<file path="src/rtl/muldiv_if.sv">
// Execute <-> M-op sequencer handshake: request side (op/operands/flush) and result side.
// master = execute stage, slave = muldiv_seq.
interface muldiv_if #(
    parameter int XLEN = 64
);
    logic            in_valid;
    logic            in_ready;
    logic [2:0]      op;
    logic            is_word;
    logic [XLEN-1:0] srca;
    logic [XLEN-1:0] srcb;
    logic            flush;
    logic            out_valid;
    logic            out_ready;
    logic [XLEN-1:0] result;
    logic            busy;

    modport master (
        output in_valid, op, is_word, srca, srcb, flush, out_ready,
        input  in_ready, out_valid, result, busy
    );

    modport slave (
        input  in_valid, op, is_word, srca, srcb, flush, out_ready,
        output in_ready, out_valid, result, busy
    );
endinterface

</file>
<file path="src/rtl/muldiv_seq.sv">
// Iterative RV64M sequencer: shift-add multiply / restoring divide, one bit per cycle.
// Optional MULDIV_EARLY_OUT_EN: divide-by-zero, signed overflow and zero-operand multiplies finish in 1 cycle.
//  state  | meaning
//  S_IDLE | ready for a new op
//  S_CALC | iterating, cnt counts remaining steps
//  S_DONE | result held until out_ready
module muldiv_seq #(
    parameter int XLEN  = 64,
    parameter int CNT_W = 7
) (
    input  logic     clk,
    input  logic     reset,
    muldiv_if.slave  bus
);
    localparam logic [1:0] S_IDLE = 2'd0;
    localparam logic [1:0] S_CALC = 2'd1;
    localparam logic [1:0] S_DONE = 2'd2;

    localparam logic [2:0] OP_DIV  = 3'd1;
    localparam logic [2:0] OP_DIVU = 3'd2;
    localparam logic [2:0] OP_REM  = 3'd3;
    localparam logic [2:0] OP_REMU = 3'd4;

    typedef logic [XLEN-1:0] word_t;

    function automatic word_t wfix(input logic w, input word_t x);
        return w ? {{(XLEN-32){x[31]}}, x[31:0]} : x;
    endfunction

    logic [1:0]       state;
    logic [CNT_W-1:0] cnt;
    logic             is_div_q, is_rem_q, word_q, neg_q, div0_q;
    word_t            a_q, b_q, dvd_q, result_q;
    logic [XLEN:0]    acc_q;

    logic  is_div, is_rem, is_sgn, sa, sb;
    word_t ea, eb, mag_a, mag_b, a_init, b_init;

    always_comb begin
        is_div = (bus.op == OP_DIV) || (bus.op == OP_DIVU) || (bus.op == OP_REM) || (bus.op == OP_REMU);
        is_rem = (bus.op == OP_REM) || (bus.op == OP_REMU);
        is_sgn = (bus.op == OP_DIV) || (bus.op == OP_REM);
        if (bus.is_word) begin
            ea = is_sgn ? {{(XLEN-32){bus.srca[31]}}, bus.srca[31:0]} : {{(XLEN-32){1'b0}}, bus.srca[31:0]};
            eb = is_sgn ? {{(XLEN-32){bus.srcb[31]}}, bus.srcb[31:0]} : {{(XLEN-32){1'b0}}, bus.srcb[31:0]};
        end else begin
            ea = bus.srca;
            eb = bus.srcb;
        end
        sa    = is_sgn & ea[XLEN-1];
        sb    = is_sgn & eb[XLEN-1];
        mag_a = sa ? -ea : ea;
        mag_b = sb ? -eb : eb;
        // W divides run 32 steps, so the dividend starts in the top half of the shifter
        if (is_div) begin
            a_init = bus.is_word ? (mag_a << (XLEN-32)) : mag_a;
            b_init = mag_b;
        end else begin
            a_init = ea;
            b_init = eb;
        end
    end

`ifdef MULDIV_EARLY_OUT_EN
    logic  eo_hit;
    word_t eo_res, min_val;
    always_comb begin
        eo_hit  = 1'b0;
        eo_res  = '0;
        min_val = bus.is_word ? {{(XLEN-31){1'b1}}, {31{1'b0}}} : {1'b1, {(XLEN-1){1'b0}}};
        if (is_div) begin
            if (eb == '0) begin
                eo_hit = 1'b1;
                eo_res = is_rem ? wfix(bus.is_word, ea) : '1;
            end else if (is_sgn && (ea == min_val) && (eb == '1)) begin
                eo_hit = 1'b1;
                eo_res = is_rem ? '0 : ea;
            end
        end else if ((ea == '0) || (eb == '0)) begin
            eo_hit = 1'b1;
        end
    end
`endif

    logic [XLEN:0] rs, diff, acc_n;
    word_t         a_n, b_n, mul_add, raw, fin;

    always_comb begin
        rs      = {acc_q[XLEN-1:0], a_q[XLEN-1]};
        diff    = rs - {1'b0, b_q};
        mul_add = b_q[0] ? a_q : '0;
        if (is_div_q) begin
            acc_n = diff[XLEN] ? rs : diff;
            a_n   = {a_q[XLEN-2:0], ~diff[XLEN]};
            b_n   = b_q;
        end else begin
            acc_n = acc_q + {1'b0, mul_add};
            a_n   = a_q << 1;
            b_n   = b_q >> 1;
        end
        if (!is_div_q)     raw = acc_n[XLEN-1:0];
        else if (div0_q)   raw = is_rem_q ? dvd_q : '1;
        else if (is_rem_q) raw = neg_q ? -acc_n[XLEN-1:0] : acc_n[XLEN-1:0];
        else               raw = neg_q ? -a_n : a_n;
        fin = wfix(word_q, raw);
    end

    always_ff @(posedge clk) begin
        if (reset) begin
            state    <= S_IDLE;
            cnt      <= '0;
            result_q <= '0;
            is_div_q <= 1'b0;
            is_rem_q <= 1'b0;
            word_q   <= 1'b0;
            neg_q    <= 1'b0;
            div0_q   <= 1'b0;
            a_q      <= '0;
            b_q      <= '0;
            dvd_q    <= '0;
            acc_q    <= '0;
        end else if (bus.flush) begin
            state <= S_IDLE;
        end else begin
            case (state)
                S_IDLE: if (bus.in_valid) begin
                    is_div_q <= is_div;
                    is_rem_q <= is_rem;
                    word_q   <= bus.is_word;
                    neg_q    <= is_rem ? sa : (sa ^ sb);
                    div0_q   <= (eb == '0);
                    a_q      <= a_init;
                    b_q      <= b_init;
                    dvd_q    <= ea;
                    acc_q    <= '0;
                    cnt      <= bus.is_word ? CNT_W'(32) : CNT_W'(XLEN);
`ifdef MULDIV_EARLY_OUT_EN
                    if (eo_hit) begin
                        result_q <= eo_res;
                        state    <= S_DONE;
                    end else begin
                        state <= S_CALC;
                    end
`else
                    state <= S_CALC;
`endif
                end
                S_CALC: begin
                    a_q   <= a_n;
                    b_q   <= b_n;
                    acc_q <= acc_n;
                    cnt   <= cnt - 1'b1;
                    if (cnt == CNT_W'(1)) begin
                        state    <= S_DONE;
                        result_q <= fin;
                    end
                end
                S_DONE: if (bus.out_ready) state <= S_IDLE;
                default: state <= S_IDLE;
            endcase
        end
    end

    assign bus.in_ready  = (state == S_IDLE);
    assign bus.busy      = (state != S_IDLE);
    assign bus.out_valid = (state == S_DONE);
    assign bus.result    = result_q;
endmodule

</file>
<file path="src/flat_wrapper.sv">
// flat-port wrapper written by rule: the top's interface ports become plain ports
module muldiv_seq_flat 
#(
    parameter int XLEN  = 64,
    parameter int CNT_W = 7
)
  (clk, reset, bus_in_valid, bus_op, bus_is_word, bus_srca, bus_srcb, bus_flush, bus_out_ready, bus_in_ready, bus_out_valid, bus_result, bus_busy);
  muldiv_if #(.XLEN(XLEN)) bus_i ();
  input  logic clk;
  input  logic reset;
  input wire logic [$bits(bus_i.in_valid)-1:0] bus_in_valid;
  input wire logic [$bits(bus_i.op)-1:0] bus_op;
  input wire logic [$bits(bus_i.is_word)-1:0] bus_is_word;
  input wire logic [$bits(bus_i.srca)-1:0] bus_srca;
  input wire logic [$bits(bus_i.srcb)-1:0] bus_srcb;
  input wire logic [$bits(bus_i.flush)-1:0] bus_flush;
  input wire logic [$bits(bus_i.out_ready)-1:0] bus_out_ready;
  output wire logic [$bits(bus_i.in_ready)-1:0] bus_in_ready;
  output wire logic [$bits(bus_i.out_valid)-1:0] bus_out_valid;
  output wire logic [$bits(bus_i.result)-1:0] bus_result;
  output wire logic [$bits(bus_i.busy)-1:0] bus_busy;
  assign bus_i.in_valid = bus_in_valid;
  assign bus_i.op = bus_op;
  assign bus_i.is_word = bus_is_word;
  assign bus_i.srca = bus_srca;
  assign bus_i.srcb = bus_srcb;
  assign bus_i.flush = bus_flush;
  assign bus_i.out_ready = bus_out_ready;
  assign bus_in_ready = bus_i.in_ready;
  assign bus_out_valid = bus_i.out_valid;
  assign bus_result = bus_i.result;
  assign bus_busy = bus_i.busy;
  muldiv_seq #(.XLEN(XLEN), .CNT_W(CNT_W)) u_core (.clk(clk), .reset(reset), .bus(bus_i));
endmodule
</file>
<file path="config.mk">
export PLATFORM = asap7
export DESIGN_NAME = muldiv_seq_flat
export DESIGN_NICKNAME = d
export VERILOG_FILES = /design/src/rtl/muldiv_if.sv /design/src/rtl/muldiv_seq.sv /design/src/flat_wrapper.sv
export SDC_FILE = /design/constraint.sdc
export NUM_CORES = 2
export LEC_CHECK = 0
export BUFFER_PORTS_ARGS = -buffer_cell BUFx4_ASAP7_75t_R
export CORE_MARGIN = 1.2
export CORE_UTILIZATION = 30
export CORNER = WC
export DETAILED_ROUTE_END_ITERATION = 6
export GPL_TIMING_DRIVEN = 0
export PLACE_DENSITY_LB_ADDON = 0.08
export SKIP_CTS_REPAIR_TIMING = 1
export SLEW_MARGIN = 40
export SYNTH_ARGS = -nofsm -noshare
export SYNTH_HDL_FRONTEND = slang
export SYNTH_SLANG_ARGS = --single-unit
</file>
<file path="constraint.sdc">
# times in ps, capacitances in fF
create_clock -name clk -period 1610 [get_ports clk]
set_input_delay 80.5 -clock clk [delete_from_list [all_inputs] [get_ports clk]]
set_output_delay 80.5 -clock clk [all_outputs]
set_load 0.5 [all_outputs]
</file>
==> impl_metrics.env <==
export IMPL_cts_buffer_depth=3
export IMPL_worstPathRequired_ps=1711
export IMPL_core_area_um2=2010
export IMPL_grt_total_usage_pct=16.0
export IMPL_gp_congestion=0.670
export IMPL_tritoncts="built"
export IMPL_die_area_um2=2250
export IMPL_dpl_cell_area_um2=641
export IMPL_rows=166
export IMPL_clk_latency_ps=132
export IMPL_drt_pass1_iterations=6
export IMPL_status="completed"
export IMPL_portBuffers=202
export IMPL_overflow=0
export IMPL_setup_violations=0
export IMPL_p_per_area_nw_per_um2=1160
export IMPL_cts_made_buffers=26
export IMPL_seq_area_frac_synth_pct=16.0
export IMPL_synth_ff_latch_count=334
export IMPL_cts_sinks=334
export IMPL_fin_skew_ps=15.7
export IMPL_hold_violations=0
export IMPL_nNetsFinal=5682
export IMPL_grt_pass1_wl_um=40400
export IMPL_syn_instance_count=5268
export IMPL_drive_gt1_share_pct=49.4
export IMPL_pre_cts_slack_ps=-446
export IMPL_arrival_ps=1701
export IMPL_die_h_um=47.4
export IMPL_final_max_slew_violation_count=0
export IMPL_cp_max_fo=10
export IMPL_final_area_um2=663
export IMPL_cts_clk_slew_worst_paths_ps=22
export IMPL_max_cap_violations=0
export IMPL_synth_avg_cell_area_um2=0.115
export IMPL_ys_types=46
export IMPL_drt_iter0_drc=1405
export IMPL_m3RoutedLength_um=14100
export IMPL_drc=0
export IMPL_wl_per_cell_um=5.29
export IMPL_max_freq_mhz=625
export IMPL_slew_limit_headroom_pct=41.8
export IMPL_synth_main_ff_cell="DFFHQNx1"
export IMPL_start_util_pct=30.2
export IMPL_final_common_cell="BUFx2"
export IMPL_syn_cell_area_um2=607
export IMPL_drt_m2_wl_um=12500
export IMPL_period_minus_slack_ps=1599
export IMPL_tightest_slew_ps=186
export IMPL_ant_nets=0
export IMPL_criticalPathCategory="flip-flop to flip-flop"
export IMPL_synth_fp_nets=5407
export IMPL_post_route_period_util_pct=99.3
export IMPL_hold_path_class="input port to flip-flop"
export IMPL_vias_per_cell=9.85
export IMPL_wl_um=31600
export IMPL_fill_cells=10100
export IMPL_grt_pass1_vias=46300
export IMPL_fin_ws_ps=10.6
export IMPL_grt_max_degree=22
export IMPL_wl_m4_um=3990
export IMPL_dr_total_vias=58900
export IMPL_async_flop_share_pct=0
export IMPL_endpoint_kind="flip-flop"
export IMPL_worst_setup_path_start_kind="flip-flop"
export IMPL_diodes=0
export IMPL_io_pin_count=204
export IMPL_htree_num_levels=1
export IMPL_crit_slowest_cell="AND5x2"
export IMPL_die_w_um=47.4
export IMPL_place_hpwl_um=26500
export IMPL_syn2layout_area_growth_pct=9.24
export IMPL_root_buffer="BUFx16f"
export IMPL_slowest_delay_ps=90
export IMPL_ir_worst_vdd_mv=0.969
export IMPL_final_cell_mix="552 x BUFx2, 453 x AO21x1, 453 x XNOR2x2, 394 x AND2x2, 332 x DFFHQNx1"
export IMPL_ys_warn_count=1
export IMPL_leakagePower_uw=9.43
-- report_power, final --
group	total [uW]	switching [uW]	internal, uW
registers	222	14.3	207
clock network	236	95.8	140
logic	309	165	136
-- cells in the mapped netlist (167+ instances only) --
| cell | n | share of area [%] |
|---|---|---|
| AND2x2 | 397 | 5.7 |
| OR2x2 | 174 | 2.5 |
| NOR2x1 | 167 | 2.4 |
| NAND2x1 | 276 | 4.0 |
| XNOR2x2 | 453 | 12 |
| OA21x2 | 266 | 4.5 |
| OR3x1 | 290 | 4.2 |
| DFFHQNx1 | 334 | 16 |
| BUFx2 | 538 | 6.5 |
| AND3x1 | 203 | 2.9 |
| INVx1 | 305 | 2.2 |
| OA211x2 | 327 | 6.3 |
| AO21x1 | 457 | 6.6 |
-- worst max-delay path, delay by kind of cell, from the launching register on --
kind,cells,cell delay (ps)
flip-flops,1,80
adder cells (fa/ha/maj),2,128
buffers and inverters,9,352
AO/OA/AOI/OAI,9,481
AND/OR/NAND/NOR,7,443
XOR/XNOR,1,56
-- cell families (layout without fill, tap and decap cells) --
kind of cell	count (synthesis)	after routing	synth area share, %
flip-flops	334	334	16.0
buffers and inverters	862	1157	8.94
AO/OA/AOI/OAI	1679	1679	32.6
AND/OR/NAND/NOR	1789	1789	26.9
adder cells (fa/ha/maj)	93	93	2.03
XOR/XNOR	511	511	13.5
-- state kept, by name (all words and copies together) (netlist names) --
| signal | count |
|---|---|
| u_core.is_rem_q | 1 |
| u_core.div0_q | 1 |
| u_core.a_q | 64 |
| u_core.is_div_q | 1 |
| u_core.neg_q | 1 |
| u_core.state | 2 |
| u_core.word_q | 1 |
| u_core.dvd_q | 64 |
| u_core.cnt | 7 |
| u_core.bus.result | 64 |
| u_core.acc_q | 64 |
| u_core.b_q | 64 |
-- final cells by class --
class                           instances  area [um^2]  area share [%]
Multi-Input combinational cell       4072          457            68.9
Sequential cell                       334         97.4            14.7
Buffer                                550         42.6            6.42
Timing Repair Buffer                  253         24.9            3.75
Inverter                              306         13.5            2.03
Tap cell                              416         12.1            1.83
Clock buffer                           31         12.0            1.81
Clock inverter                         17         3.94           0.593
-- metrics by stage --
step | hold WS (ps) | instances | util, % | setup TNS, ps | total power (uW)
global route | 21.1 | 5979 | 32.9 | -3.21 | 780
finish | 33.4 | 5979 | 32.9 | 0 | 767
detailed placement | 85.2 | 5898 | 31.9 | -18014 | 525
global placement | 86.8 | 5886 | 31.8 | -18630 | 525
floorplan | 81.2 | 5268 | - | 0 | 446
CTS | 13.9 | 5946 | 32.6 | -18945 | 756
-- routing by layer --
metal	vias up	track usage [%]	part of all wire, %
M1	19400	-	-
M2	34200	37.5	40
M3	4733	30.4	45
M4	497	7.08	13
M5	12	3.03	3.0
M6	12	0.107	0.057
M7	-	0.293	0.21
-- path summary, 6_finish.rpt --
path,startpoint,endpoint,slack (ps),depth (start not counted)
max reg2reg,u_core.b_q[0],u_core.bus.result[49],11,28
max,u_core.b_q[0],u_core.bus.result[49],11,28
min,bus_srca[54],u_core.a_q[54],33,3
min reg2reg,u_core.bus.result[4],u_core.bus.result[4],86,1
Power figures use the tool's default switching activity.
